===== src/rtl/pcs_receive_if.sv =====
// Receive-side bundle between the code-group decoder and the MAC-facing PCS receive logic.
//   master: decoder side; drives sync_status, rx_code, rx_is_k and rx_code_err, and observes
//           the GMII-style outputs and the frame counters.
//   slave : pcs_receive; consumes the code-groups and drives rxd, rx_dv, rx_er, receiving,
//           good_frames and bad_frames.
interface pcs_receive_if #(
  parameter int unsigned CNT_W = 16
);
  logic             sync_status;
  logic [7:0]       rx_code;
  logic             rx_is_k;
  logic             rx_code_err;
  logic [7:0]       rxd;
  logic             rx_dv;
  logic             rx_er;
  logic             receiving;
  logic [CNT_W-1:0] good_frames;
  logic [CNT_W-1:0] bad_frames;

  modport master (
    output sync_status, rx_code, rx_is_k, rx_code_err,
    input  rxd, rx_dv, rx_er, receiving, good_frames, bad_frames
  );

  modport slave (
    input  sync_status, rx_code, rx_is_k, rx_code_err,
    output rxd, rx_dv, rx_er, receiving, good_frames, bad_frames
  );
endinterface


===== src/rtl/pcs_receive.sv =====
// 1000BASE-X PCS receive state machine.
// Strips idle and framing ordered sets from decoded, aligned code-groups and presents a
// GMII-style receive stream (rxd/rx_dv/rx_er) with good/bad frame counters.
// Ports:
//   clk   : clock
//   reset : synchronous, active-low reset
//   bus   : pcs_receive_if.slave
//           in : sync_status, rx_code[7:0], rx_is_k, rx_code_err
//           out: rxd[7:0], rx_dv, rx_er, receiving, good_frames, bad_frames (CNT_W wide)
// All outputs are registered; the response to a code-group appears one cycle later.
module pcs_receive #(
  parameter int unsigned CNT_W = 16
) (
  input logic          clk,
  input logic          reset,
  pcs_receive_if.slave bus
);

  localparam logic [7:0] KComma = 8'hBC;  // K28.5
  localparam logic [7:0] KStart = 8'hFB;  // K27.7 /S/
  localparam logic [7:0] KTerm  = 8'hFD;  // K29.7 /T/
  localparam logic [7:0] KCarry = 8'hF7;  // K23.7 /R/
  localparam logic [7:0] DPre   = 8'h55;  // preamble byte replacing /S/

  typedef enum logic [5:0] {
    StWaitSync = 6'b000001,
    StIdleK    = 6'b000010,
    StIdleD    = 6'b000100,
    StReceive  = 6'b001000,
    StEndR     = 6'b010000,
    StExtend   = 6'b100000
  } state_e;

  state_e           state_q, state_d;
  logic [7:0]       rxd_q, rxd_d;
  logic             rx_dv_q, rx_dv_d;
  logic             rx_er_q, rx_er_d;
  logic             err_flag_q, err_flag_d;
  logic [CNT_W-1:0] good_q, good_d;
  logic [CNT_W-1:0] bad_q, bad_d;

  logic is_comma, is_start, is_term, is_carry;

  assign is_comma = bus.rx_is_k && (bus.rx_code == KComma);
  assign is_start = bus.rx_is_k && (bus.rx_code == KStart);
  assign is_term  = bus.rx_is_k && (bus.rx_code == KTerm);
  assign is_carry = bus.rx_is_k && (bus.rx_code == KCarry);

  always_ff @(posedge clk) begin
    if (!reset) begin
      state_q    <= StWaitSync;
      rxd_q      <= 8'h00;
      rx_dv_q    <= 1'b0;
      rx_er_q    <= 1'b0;
      err_flag_q <= 1'b0;
      good_q     <= '0;
      bad_q      <= '0;
    end else begin
      state_q    <= state_d;
      rxd_q      <= rxd_d;
      rx_dv_q    <= rx_dv_d;
      rx_er_q    <= rx_er_d;
      err_flag_q <= err_flag_d;
      good_q     <= good_d;
      bad_q      <= bad_d;
    end
  end

  always_comb begin
    state_d    = state_q;
    rxd_d      = 8'h00;
    rx_dv_d    = 1'b0;
    rx_er_d    = 1'b0;
    err_flag_d = err_flag_q;
    good_d     = good_q;
    bad_d      = bad_q;

    if (!bus.sync_status) begin
      // Loss of lock overrides everything; a frame in flight is lost.
      state_d = StWaitSync;
      if (state_q == StReceive) begin
        bad_d = bad_q + 1'b1;
      end
    end else begin
      unique case (state_q)
        StWaitSync: state_d = StIdleK;
        StIdleK: begin
          if (is_comma) begin
            state_d = StIdleD;
          end else if (is_start) begin
            state_d    = StReceive;
            rxd_d      = DPre;
            rx_dv_d    = 1'b1;
            err_flag_d = 1'b0;
          end
        end
        StIdleD: state_d = StIdleK;
        StReceive: begin
          // A code error wins over any decoded meaning of the byte.
          if (!bus.rx_code_err && !bus.rx_is_k) begin
            rxd_d   = bus.rx_code;
            rx_dv_d = 1'b1;
          end else if (!bus.rx_code_err && is_term) begin
            state_d = StEndR;
            if (err_flag_q) begin
              bad_d = bad_q + 1'b1;
            end else begin
              good_d = good_q + 1'b1;
            end
          end else if (!bus.rx_code_err && is_comma) begin
            state_d = StIdleD;
            rx_er_d = 1'b1;
            bad_d   = bad_q + 1'b1;
          end else begin
            rxd_d      = bus.rx_code;
            rx_dv_d    = 1'b1;
            rx_er_d    = 1'b1;
            err_flag_d = 1'b1;
          end
        end
        StEndR: state_d = is_carry ? StExtend : StIdleK;
        StExtend: begin
          if (is_carry) begin
            state_d = StExtend;
          end else if (is_comma) begin
            state_d = StIdleD;
          end else begin
            state_d = StIdleK;
          end
        end
        default: state_d = StWaitSync;
      endcase
    end
  end

  assign bus.rxd         = rxd_q;
  assign bus.rx_dv       = rx_dv_q;
  assign bus.rx_er       = rx_er_q;
  assign bus.receiving   = (state_q == StReceive) || (state_q == StEndR) || (state_q == StExtend);
  assign bus.good_frames = good_q;
  assign bus.bad_frames  = bad_q;

endmodule


===== src/flat_wrapper.sv =====
// flat-port wrapper written by rule: the top's interface ports become plain ports
module pcs_receive_flat 
#(
  parameter int unsigned CNT_W = 16
)
  (clk, reset, bus_sync_status, bus_rx_code, bus_rx_is_k, bus_rx_code_err, bus_rxd, bus_rx_dv, bus_rx_er, bus_receiving, bus_good_frames, bus_bad_frames);
  pcs_receive_if #(.CNT_W(CNT_W)) bus_i ();
  input logic clk;
  input logic reset;
  input wire logic [$bits(bus_i.sync_status)-1:0] bus_sync_status;
  input wire logic [$bits(bus_i.rx_code)-1:0] bus_rx_code;
  input wire logic [$bits(bus_i.rx_is_k)-1:0] bus_rx_is_k;
  input wire logic [$bits(bus_i.rx_code_err)-1:0] bus_rx_code_err;
  output wire logic [$bits(bus_i.rxd)-1:0] bus_rxd;
  output wire logic [$bits(bus_i.rx_dv)-1:0] bus_rx_dv;
  output wire logic [$bits(bus_i.rx_er)-1:0] bus_rx_er;
  output wire logic [$bits(bus_i.receiving)-1:0] bus_receiving;
  output wire logic [$bits(bus_i.good_frames)-1:0] bus_good_frames;
  output wire logic [$bits(bus_i.bad_frames)-1:0] bus_bad_frames;
  assign bus_i.sync_status = bus_sync_status;
  assign bus_i.rx_code = bus_rx_code;
  assign bus_i.rx_is_k = bus_rx_is_k;
  assign bus_i.rx_code_err = bus_rx_code_err;
  assign bus_rxd = bus_i.rxd;
  assign bus_rx_dv = bus_i.rx_dv;
  assign bus_rx_er = bus_i.rx_er;
  assign bus_receiving = bus_i.receiving;
  assign bus_good_frames = bus_i.good_frames;
  assign bus_bad_frames = bus_i.bad_frames;
  pcs_receive #(.CNT_W(CNT_W)) u_core (.clk(clk), .reset(reset), .bus(bus_i));
endmodule

===== config.mk =====
export PLATFORM = asap7
export DESIGN_NAME = pcs_receive_flat
export DESIGN_NICKNAME = d
export VERILOG_FILES = /design/src/rtl/pcs_receive_if.sv /design/src/rtl/pcs_receive.sv /design/src/flat_wrapper.sv
export SDC_FILE = /design/constraint.sdc
export NUM_CORES = 1
export LEC_CHECK = 0
export BUFFER_PORTS_ARGS = -buffer_cell BUFx2_ASAP7_75t_R
export CAP_MARGIN = 5
export CORE_MARGIN = 1
export CORE_UTILIZATION = 51
export CORNER = BC
export CTS_CLUSTER_SIZE = 30
export DETAILED_ROUTE_END_ITERATION = 12
export PLACE_DENSITY = 0.74
export SLEW_MARGIN = 30
export SYNTH_ARGS = -nofsm -noshare
export SYNTH_HDL_FRONTEND = slang
export SYNTH_SLANG_ARGS = --single-unit

===== constraint.sdc =====
# times in ps, capacitances in fF
create_clock -name clk -period 195 [get_ports clk]
set_input_delay 39 -clock clk [delete_from_list [all_inputs] [get_ports clk]]
set_output_delay 39 -clock clk [all_outputs]
set_load 1 [all_outputs]

# After elaboration in Yosys (flattened, before gate mapping)
# Index checks and enable logic that the tools add are counted.
[word_totals]
reg_bits = 49
elab_cells = 88
in_bits = 13
output_inout_bits = 43
[classes]
n_reduce_logical = 19
mux = 35
eq_ne = 20
add_sub_neg = 2
bitwise = 5
[op_table]
columns = ["cell", "n"]
rows = [
  ["16-bit 2-to-1 mux", 7],
  ["6-bit 2-to-1 mux", 7],
  ["16-bit by 1-bit adder with 16-bit output, second input constant", 2],
  ["8-bit equality test, second input constant", 4],
  ["8-bit 2-to-1 mux", 4],
  ["6-bit one-hot mux with 5 select lines", 1],
  ["8-bit one-hot mux with 2 select lines", 1],
  ["1-bit 2-to-1 mux", 11],
  ["2-bit != test, second input constant", 5],
  ["1-bit logical AND", 7],
  ["7-bit 2-to-1 mux", 1],
  ["7-bit AND reduction", 1],
  ["6-bit by 1-bit equality test with 1-bit output, second input constant", 1],
  ["6-bit by 2-bit equality test with 1-bit output, second input constant", 1],
  ["6-bit by 3-bit equality test with 1-bit output, second input constant", 1],
  ["6-bit by 4-bit equality test with 1-bit output, second input constant", 1],
  ["6-bit by 5-bit equality test with 1-bit output, second input constant", 1],
  ["6-bit equality test, second input constant", 1],
  ["3-bit by 1-bit != test with 1-bit output, second input constant", 2],
  ["1-bit NOT", 5],
  ["5-bit AND reduction", 1],
  ["1-bit one-hot mux with 2 select lines", 2],
  ["4-bit AND reduction", 1],
  ["4-bit OR reduction", 1],
  ["other kinds (10)", 12],
]

# Logic depth before layout (Yosys ltp)
# Gate-level depths: netlist of run 1.
[logic_depth]
depth_word = 8
ltp_mapped = 8
ltp_nobuf = 5

# Worst setup path after synthesis of run 1
# Ideal clock, no wire load.
[synth_path]
path_kind = "flip-flop to flip-flop"
from = "register u_core.state_q[5]"
to = "register u_core.good_q[8], in the netlist u_core.bus.good_frames[8]"
required_ps = 180.0
synth_period_minus_slack_ps = 206.0
t_arrival_ps = 191.0
stages_incl_launch_ff = 6
path_slack_ps = -11.0
setup_ps = 15.0
n_path_buf = 0
cell_sequence = "DFFHQNx1 -> AND4x1 -> AND5x1 -> AND5x1 -> XNOR2x2 -> AND2x2"
[synth_between]
elab_chain_cells = 2
[synth_lines]
columns = ["element", "line_no", "source"]
rows = [
  ["from (decl)", "pcs_receive.sv:34", "state_e state_q, state_d;"],
  ["from (signal assigned)", "pcs_receive.sv:51", "state_q <= StWaitSync;"],
  ["from (signal assigned)", "pcs_receive.sv:59", "state_q <= state_d;"],
  ["6-bit by 4-bit equality test with 1-bit output", "pcs_receive.sv:85", "unique case (state_q)"],
  ["5-bit AND reduction (no source line)", "--", ""],
  ["to (signal assigned)", "pcs_receive.sv:64", "good_q <= good_d;"],
  ["to (decl)", "pcs_receive.sv:39", "logic [CNT_W-1:0] good_q, good_d;"],
]
# No other way between the ends.
# A chain may end at the register's enable or synchronous reset.

# Worst setup path after layout of run 1
[layout_path]
from = "register u_core.state_q[2]"
to = "output bus_receiving"
[layout_between]
elab_chain_cells = 3
elab_cells_between_ends = 5
cone_classes = "3 x eq/ne; 2 x reduce/logical"
[layout_lines]
columns = ["element", "line_no", "source"]
rows = [
  ["6-bit by 4-bit equality test with 1-bit output or 6-bit by 5-bit equality test with 1-bit output (tied branches)", "pcs_receive.sv:139", "assign bus.receiving = (state_q == StReceive) || (state_q == StEndR) || (state_q == StExtend);"],
  ["1-bit logical OR", "pcs_receive.sv:139", ""],
  ["1-bit logical OR *", "pcs_receive.sv:139", ""],
  ["to (decl)", "flat_wrapper.sv:17", "output wire logic [$bits(bus_i.receiving)-1:0] bus_receiving;"],
]
# Every way passes the cells marked *; elsewhere a longest branch is shown, timed or not.

==> impl_metrics.yaml, run 1 <==
pwr:
  leakage_nw: 38.30
  switching_share_pct: 25.61
  seqPwrFrac_pct: 57.8
  power_density_nw_per_um2: 12400
  p_int_w: 0.0004870
  p_clk_share_pct: 31.4
  ir_worst_vdd_mv: 4.263
  p_switching_w: 0.0001677
  combPwrFrac_pct: 10.8
sta:
  layout_min_cycle_time_ps: 215.5
  hold_viol_final: 0
  finalClockSkew_ps: 4.367
  tightest_slew_ps: 51.78
  maxSlewHeadroom_pct: 83.82
  rsz0062_at_grt: "true"
  setup_ws_ps: -20.53
  timing.fmax_mhz: 4640
  timing.final.crit_share_pct: 110.5
  setup-violations-final: 8
  maxSlewViolCount: 0
synthesis:
  synth_cells: 328
  syn_area_sq_um: 40.07
  synth_seq_cells: 49
  syn_avg_cell_area_sq_um: 0.1222
  synth_nets: 341
  yosysUniqueCellTypes: 33
  ys_seq_area_share_pct: 35.66
  yosys_warnings: 1
cts:
  cts-htree-levels: 2
  cts_buffers: 5
  root_buffer: "BUFx2"
  cts_buffer_depth: 2
  insertion_delay_ps: 43
  path_clk_slew_ps: 33
  holdBufCountCts: 0
  tritoncts: "built"
  cts_sinks: 49
grt:
  grt_pass1_wl_mm: 1.378
  gr-total-overflow: 0
  grt_pass1_vias: 3142
  grt_use_total_pct: 8.566
  grt_max_degree: 19
drt:
  postRouteAntennaNets: 0
  wl_microns: 894
  vias: 3446
  drcViolationCount: 0
  via_per_inst: 6.744
  dr.pass1.iters: 2
  drtIter0Drc: 52
  wl_per_cell_microns: 1.750
floorplanning:
  num_io_pins: 56
  core_area_sq_um: 76.05
  num_rows: 32
  die-area_sq_um: 118.0
  die_x_microns: 10.86
  start_util_pct: 52.68
  dieHeight_microns: 10.86
run_status:
  violations: "setup timing"
  run_status: "complete, but fails checks"
critical_path:
  critPathMaxFanout: 3
  start_kind: "flip-flop"
  setup.worst_path.end_class: "primary output"
  required_ps: 156
  path_class: "reg2out"
  crit_arrival_ps: 177
place:
  placed_cell_area_sq_um: 49.69
  placement.io_buffers: 55
  place_congestion: 0.5409
  dp_hpwl_microns: 646.7
  dp.cells: 482
finish:
  final_area_sq_um: 52.81
  fin_cells: 511
  area_growth_pct: 31.80
  drive_above_1_share_pct: 48.10
  n_antenna_cell: 0
  num-nets-final: 459
worst_hold_path:
  hold_class: "in2reg"
job:
  max-cap-violations: 0
## layout by cell type (no fill, tap or decap), types with 7 or more instances in the layout
cell type / n
BUFx3: 63
BUFx2: 60
INVx1: 57
DFFHQNx1: 48
AND3x1: 22
AND2x2: 19
OR3x1: 13
OR4x1: 13
AO21x1: 13
OR5x1: 11
OAI21x1: 11
NAND2x1: 10
OA211x2: 10
NOR2x1: 10
AND5x1: 9
OR2x2: 8
OA21x2: 8
BUFx6f: 8
AND4x1: 7
## routing by layer
metal	track usage, %	vias up	wire length, microns
M7	0	-	0
M6	0	0	0
M5	2.188	0	20
M4	3.109	28	76
M3	17.28	171	435
M2	18.99	1862	361
M1	-	1385	-
## worst max-delay path, cell delays in order (launching register included)
cell,delay [ps]
DFFHQNx1,47
BUFx3,17
AND4x1,27
AND2x2,18
OR2x2,14
BUFx3,11
## registers in the layout, summed over array words and instances (netlist names)
signal and cells:
u_core.bus.rx_dv 1, u_core.state_q 6, u_core.bus.good_frames 16, u_core.bus.rx_er 1, u_core.err_flag_q 1, u_core.bus.bad_frames 16
u_core.bus.rxd 8
## cell usage after synthesis
library cell,number,share of area [%]
NAND2x1,11,2.4
AND4x2,1,0.29
AO21x1,13,2.8
INVx1,57,6.2
BUFx3,2,0.44
AO31x2,5,2.9
DFFHQNx1,49,36
AND2x2,20,4.4
AO33x2,1,0.36
BUFx6f,3,1.1
OAI21x1,11,3.2
BUFx8,2,0.87
AO22x1,1,0.33
XNOR2x2,3,1.2
NOR2x1,11,2.4
XOR2x2,3,1.2
AND4x1,8,2.0
OR2x2,8,1.7
NAND3x1,3,1.2
AND3x1,23,5.0
BUFx2,8,1.5
AND3x2,5,1.3
OA21x2,8,2.0
OA211x2,10,2.9
OR4x1,14,3.6
AND5x1,12,3.5
OR4x2,4,1.2
NOR3x1,1,0.40
OR5x1,11,3.2
OR3x2,1,0.25
INVx4,2,0.44
OR3x1,13,2.8
AOI21x1,4,1.2
## power groups by stage
stage | registers (W) | logic (W) | clock network (W)
floorplan | 0.000393 | 0.0000431 | 0
global placement | 0.000394 | 0.0000637 | 0
detailed placement | 0.000394 | 0.0000642 | 0
CTS | 0.000379 | 0.0000694 | 0.000208
global route | 0.000379 | 0.0000730 | 0.000217
finish | 0.000379 | 0.0000705 | 0.000206
## repair_timing
item / CTS / global route
setup endpoints to repair: 2 / 17
setup buffers: 10 / 10
pin swaps: 8 / 20
gates cloned: 1 / 1
resized for setup: 7 / 4
endpoints found under the hold margin: 0 / 0
## cell families after synthesis
group / share of synthesized area, %
AOI/OAI and AO/OA: 15.76
xor gates and xnor gates: 2.402
buffers and inverters: 10.52
DFF: 35.66
and+or+nand+nor: 35.66
## per-stage QoR
step	util (%)	total power [W]	hold WS [ps]	TNS (ps)	worst slack [ps]
global placement	65.34	0.0004576	39.48	-300.9	-20.36
CTS	67.93	0.0006556	10.39	-35.91	-21.89
global route	69.44	0.0006691	9.224	-91.64	-27.37
floorplan	-	0.0004365	37.56	-12.35	-8.107
detailed placement	65.34	0.0004581	40.14	-338.4	-22.12
finish	69.44	0.0006547	11.45	-49.45	-20.53
## worst paths after layout
kind                             start                        end  slack (ps)  depth (start not counted)
max                  u_core.state_q[2]              bus_receiving         -21                          5
min                     bus_rx_code[5]          u_core.bus.rxd[5]          11                          2
max reg2reg          u_core.state_q[4]  u_core.bus.good_frames[2]          -9                          8
min reg2reg  u_core.bus.bad_frames[12]  u_core.bus.bad_frames[12]          42                          1
## cell type report
class / instances / area, sq um
Multi-Input combinational cell: 205 / 22.54
Timing Repair Buffer: 126 / 10.69
Clock buffer: 6 / 0.5978
Fill cell: 411 / 23.24
Inverter: 59 / 2.668
Sequential cell: 49 / 14.30
Clock inverter: 2 / 0.1458
Tap cell: 64 / 1.866
Note: power is estimated with default switching activity, not from simulation.
==> run 2: changes to the inputs <==
Settings changed: PLACE_DENSITY 0.74 to 0.83.
==> run 2 against run 1 <==
  * Die area unchanged
  * The flow still finishes with violations (setup timing)
  * Global-route usage is essentially flat
  * Largest cell class unchanged
  * Non-clock buffer count grew 5
  * Clock skew rose by 1.7 ps
  * Critical path depth decreased by 1
  * Clock power about the same
  * Cell count grew 0.98%
  * Sequential power barely moved
  * Maximum frequency fell by 0.69%
==> impl_metrics.yaml, run 2 (synthesis results as in run 1) <==
drt:
  drtIter0Drc: 78
  dr.pass1.iters: 4
  postRouteAntennaNets: 0
  drcViolationCount: 0
  wl_per_cell_microns: 1.779
  vias: 3485
  wl_microns: 918
  via_per_inst: 6.754
pwr:
  leakage_nw: 39.24
  p_int_w: 0.0004685
  seqPwrFrac_pct: 57.7
  p_clk_share_pct: 30.9
  switching_share_pct: 28.76
  p_switching_w: 0.0001891
  combPwrFrac_pct: 11.5
  power_density_nw_per_um2: 12260
  ir_worst_vdd_mv: 5.567
  p_total_w: 0.0006576
critical_path:
  path_class: "reg2out"
  reg2reg_slack_ps: -9
  critPathMaxFanout: 3
  crit_path_start: "u_core.state_q[5]"
  r2r_cells: 7
  r2r-end: "u_core.bus.good_frames[13]"
  start_kind: "flip-flop"
  crit_arrival_ps: 178
  setup.worst_path.end_class: "primary output"
  required_ps: 156
  r2r-start: "u_core.state_q[4]"
finish:
  finalCoreUtilization_pct: 70.53
  final_cell_mix: "BUFx3 (66), BUFx2 (60), INVx1 (57), DFFHQNx1 (48), AND3x1 (22)"
  drive_above_1_share_pct: 49.12
  regArea_sq_um: 14.30
  final_area_sq_um: 53.64
  n_antenna_cell: 0
  num-nets-final: 464
  nFillCells: 377
  area_growth_pct: 33.88
  final_common_cell: "BUFx3"
  multi_input_area_sq_um: 22.67
floorplanning:
  die_x_microns: 10.86
  die-area_sq_um: 118.0
  start_util_pct: 52.68
  dieHeight_microns: 10.86
  core_area_sq_um: 76.05
  num_rows: 32
  num_io_pins: 56
job:
  max-cap-violations: 0
run_status:
  run_status: "complete, but fails checks"
  violations: "setup timing"
sta:
  timing.fmax_mhz: 4608
  hold_viol_final: 0
  maxSlewViolCount: 0
  timing.final.crit_share_pct: 111.3
  tightest_slew_ps: 64.42
  maxSlewHeadroom_pct: 79.87
  rsz0062_at_grt: "true"
  setup_ws_ps: -22.03
  setup-violations-final: 13
  layout_min_cycle_time_ps: 217.0
  finalClockSkew_ps: 6.017
cts:
  holdBufCountCts: 0
  tritoncts: "built"
  cts_sinks: 49
  cts-htree-levels: 2
  path_clk_slew_ps: 39
  insertion_delay_ps: 45
  cts_buffers: 5
  root_buffer: "BUFx2"
  cts_buffer_depth: 2
grt:
  grt_pass1_wl_mm: 1.379
  grt_pass1_vias: 3187
  gr-total-overflow: 0
  grt_use_total_pct: 8.599
  grt_max_degree: 38
place:
  place_congestion: 0.5474
  dp_hpwl_microns: 645.5
  placement.io_buffers: 55
  placed_cell_area_sq_um: 49.63
worst_hold_path:
  hold_depth: 2
  whs_endpoint: "u_core.bus.rxd[5]"
  hold_class: "in2reg"
  min_from: "bus_rx_code[5]"
-- run 2: power by group through the flow --
stage	clock network, W	logic (W)	registers, W
global route	0.000214	0.0000776	0.000380
CTS	0.000203	0.0000697	0.000379
detailed placement	0	0.0000647	0.000394
finish	0.000203	0.0000754	0.000379
global placement	0	0.0000640	0.000394
floorplan	0	0.0000431	0.000393
-- run 2: worst max-delay path by stage --
stage	to	depth (start not counted)
after floorplan	u_core.bus.good_frames[15]	5
after global placement	u_core.bus.good_frames[13]	7
after detailed placement	u_core.bus.good_frames[13]	7
after CTS	bus_receiving	5
after global routing	bus_receiving	4
final	bus_receiving	4
-- run 2: per-stage QoR --
| stage | setup TNS (ps) | worst slack (ps) | hold WS (ps) | cells |
|---|---|---|---|---|
| 2_1_floorplan | -12.35 | -8.107 | 37.56 | 328 |
| 3_3_place_gp | -332.9 | -20.38 | 40.26 | 482 |
| 3_5_place_dp | -381.8 | -22.39 | 40.63 | 482 |
| 4_1_cts | -65.65 | -23.13 | 8.397 | 498 |
| 5_1_grt | -124.7 | -27.61 | 5.767 | 516 |
| 6_report | -63.92 | -22.03 | 7.360 | 516 |
-- run 2: repair_timing --
action                     4_1_cts  5_1_grt
resized for setup                9        8
setup endpoints to repair        2       17
pin swaps                       14       28
cloned                           1        1
setup buffers                    7       17
-- run 2: final cells by class --
| type | count | area share, % |
|---|---|---|
| Timing Repair Buffer | 131 | 20.96 |
| Multi-Input combinational cell | 205 | 42.27 |
| Clock buffer | 5 | 0.6795 |
| Tap cell | 64 | 3.479 |
| Sequential cell | 49 | 26.66 |
| Clock inverter | 3 | 0.9785 |
| Inverter | 59 | 4.974 |
-- run 2: worst max-delay path, cell delays in order (launching register included) --
cell	delay, ps
DFFHQNx2	51
AND4x2	32
AND3x4	23
OR2x2	15
BUFx3	12
-- run 2: routing by layer --
metal / global-route usage [%] / wire (microns) / share of wire, %
M4: 3.109 / 97 / 11
M7: 0 / 0 / 0
M6: 0 / 0 / 0
M5: 1.736 / 17 / 1.9
M2: 18.30 / 328 / 36
M3: 18.36 / 475 / 52
==> run 3: changes to the inputs <==
--- a/config.mk
+++ b/config.mk
@@ -14,4 +14,5 @@
 export DETAILED_ROUTE_END_ITERATION = 12
 export PLACE_DENSITY = 0.83
+export SETUP_SLACK_MARGIN = 20.0
 export SLEW_MARGIN = 30
 export SYNTH_ARGS = -nofsm -noshare
==> constraint.sdc (replaced) <==
# times in ps, capacitances in fF
create_clock -name clk -period 195 [get_ports clk]
set_input_delay 29.25 -clock clk [delete_from_list [all_inputs] [get_ports clk]]
set_output_delay 29.25 -clock clk [all_outputs]
set_load 1 [all_outputs]
==> run 3 against run 2 <==
  * The run still ends with setup timing unresolved
  * Worst setup slack worse by 0.23 ps
  * Maximum frequency is 0.10% lower
  * Wire length is 9.0% higher
  * Hold slack worse by 5.0 ps
  * Critical path depth is 2 higher
  * Register-to-register slack worse by 8 ps
  * Core utilization is 1.8 points higher
  * Clock power is 55% higher
  * Design area is 2.6% higher
  * Largest power group unchanged
  * Die area stayed put
  * Sequential power hardly changed
  * Global-route usage is 1.0 points higher
==> impl_metrics.yaml, run 3 (synthesis results as in run 1) <==
run_status:
  run_status: "complete, but fails checks"
  violations: "setup timing"
drt:
  drcViolationCount: 0
  vias: 3631
  via_per_inst: 7.023
  wl_mm: 1.001
  dr.pass1.iters: 4
  wl_per_cell_microns: 1.936
  postRouteAntennaNets: 0
  drtIter0Drc: 101
grt:
  grt_pass1_wl_mm: 1.515
  grt_max_degree: 38
  grt_pass1_vias: 3341
  grt_use_total_pct: 9.645
  gr-total-overflow: 0
job:
  max-cap-violations: 0
floorplanning:
  start_util_pct: 52.68
  num_io_pins: 56
  num_rows: 32
  die-area_sq_um: 118.0
  core_area_sq_um: 76.05
  die_x_microns: 10.86
  dieHeight_microns: 10.86
sta:
  layout_min_cycle_time_ps: 217.3
  finalClockSkew_ps: 3.692
  timing.final.crit_share_pct: 111.4
  maxSlewViolCount: 0
  timing.fmax_mhz: 4603
  tightest_slew_ps: 59.67
  hold_viol_final: 0
  rsz0062_at_grt: "true"
  maxSlewHeadroom_pct: 81.35
  setup_ws_ps: -22.25
  setup-violations-final: 28
  fin_setup_tns_ps: -226.6
cts:
  cts_buffer_depth: 2
  path_clk_slew_ps: 36
  tritoncts: "built"
  cts-htree-levels: 2
  cts_buffers: 5
  insertion_delay_ps: 44
  root_buffer: "BUFx2"
  cts_sinks: 49
critical_path:
  cp_top_family: "simple AND/OR/NAND/NOR gates"
  critPathMaxFanout: 3
  critPathMaxStageDelay_ps: 46
  crit_arrival_ps: 188
  start_kind: "flip-flop"
  crit_buf_inv: 3
  slowest_stage: "DFFHQNx1"
  path_cells: "BUFx3 -> BUFx6f -> AND4x1 -> AND2x2 -> OR2x2 -> BUFx3"
  crit_top_cell: "BUFx3"
  path_class: "reg2out"
  setup.worst_path.end_class: "primary output"
  required_ps: 166
place:
  place_congestion: 0.5061
  dp.cells: 481
  placement.io_buffers: 55
  dp_hpwl_microns: 659.8
pwr:
  p_int_w: 0.0005919
  combPwrFrac_pct: 9.9
  power_density_nw_per_um2: 13970
  switching_share_pct: 23.00
  p_switching_w: 0.0001768
  seqPwrFrac_pct: 49.3
  ir_worst_vdd_mv: 6.334
  p_clk_share_pct: 40.9
  leakage_nw: 41.12
worst_hold_path:
  hold_class: "in2reg"
finish:
  fin_cells: 517
  final_cell_mix: "BUFx2 (63), BUFx3 (60), INVx1 (57), DFFHQNx1 (48), AND3x1 (21)"
  finalCoreUtilization_pct: 72.37
  area_growth_pct: 37.37
  final_common_cell: "BUFx2"
  nFillCells: 349
  drive_above_1_share_pct: 49.89
  num-nets-final: 465
  n_antenna_cell: 0
==> run 3: metrics by stage <==
stage	hold slack (ps)	total power (W)	instance area, sq um	worst slack [ps]
2_1_floorplan	28.71	0.0004394	41.54	-7.907
3_3_place_gp	39.25	0.0004556	49.81	-8.383
3_5_place_dp	40.14	0.0004561	49.81	-9.889
4_1_cts	0.2951	0.0007585	53.61	-21.94
5_1_grt	1.286	0.0007777	55.04	-25.96
6_report	2.361	0.0007687	55.04	-22.25
==> run 3: final timing paths <==
check | slack [ps] | from | end | cells after the start
setup / recovery | -22 | u_core.state_q[2] | bus_receiving | 6
hold / removal | 2 | bus_rx_code[2] | u_core.bus.rxd[2] | 2
setup reg to reg | -17 | u_core.state_q[2] | u_core.bus.good_frames[13] | 8
hold reg to reg | 42 | u_core.bus.bad_frames[12] | u_core.bus.bad_frames[12] | 1
==> run 3: cell type report <==
class                           count  area (sq um)  area share [%]
Clock buffer                        8         1.312           2.384
Timing Repair Buffer              131         11.45           20.79
Tap cell                           64         1.866           3.391
Sequential cell                    49         14.30           25.99
Inverter                           59         2.668           4.848
Multi-Input combinational cell    206         23.44           42.60
==> run 3: power by group through the flow <==
stage / logic [W] / registers (W) / clock network, W
6_report: 0.0000758 / 0.000379 / 0.000314
5_1_grt: 0.0000773 / 0.000379 / 0.000322
4_1_cts: 0.0000685 / 0.000379 / 0.000311
3_5_place_dp: 0.0000622 / 0.000394 / 0
3_3_place_gp: 0.0000617 / 0.000394 / 0
2_1_floorplan: 0.0000458 / 0.000394 / 0
==> run 3: layer usage <==
metal | track usage [%] | part of all wire [%] | wire length, microns
M2 | 20.53 | 34 | 339
M3 | 20.27 | 52 | 519
M4 | 2.307 | 11 | 109
M5 | 3.576 | 3.4 | 34
M6 | 0 | 0 | 0
M7 | 0 | 0 | 0
==> run 3: what timing repair did <==
action / CTS / global route
endpoints found under the setup margin: 37 / 47
gates cloned: 1 / 1
setup buffers: 14 / 9
gates resized for setup: 20 / 7
pin swaps: 31 / 35
hold buffers: 1 / 2
endpoints found under the hold margin: 1 / 2
==> run 3: worst reg2reg max path: cells and delay by family (launching register included) <==
| kind | cells | stage delay [ps] |
|---|---|---|
| simple gates | 4 | 98 |
| buf+inv | 3 | 49 |
| flops | 1 | 46 |
| compound gates | 1 | 10 |
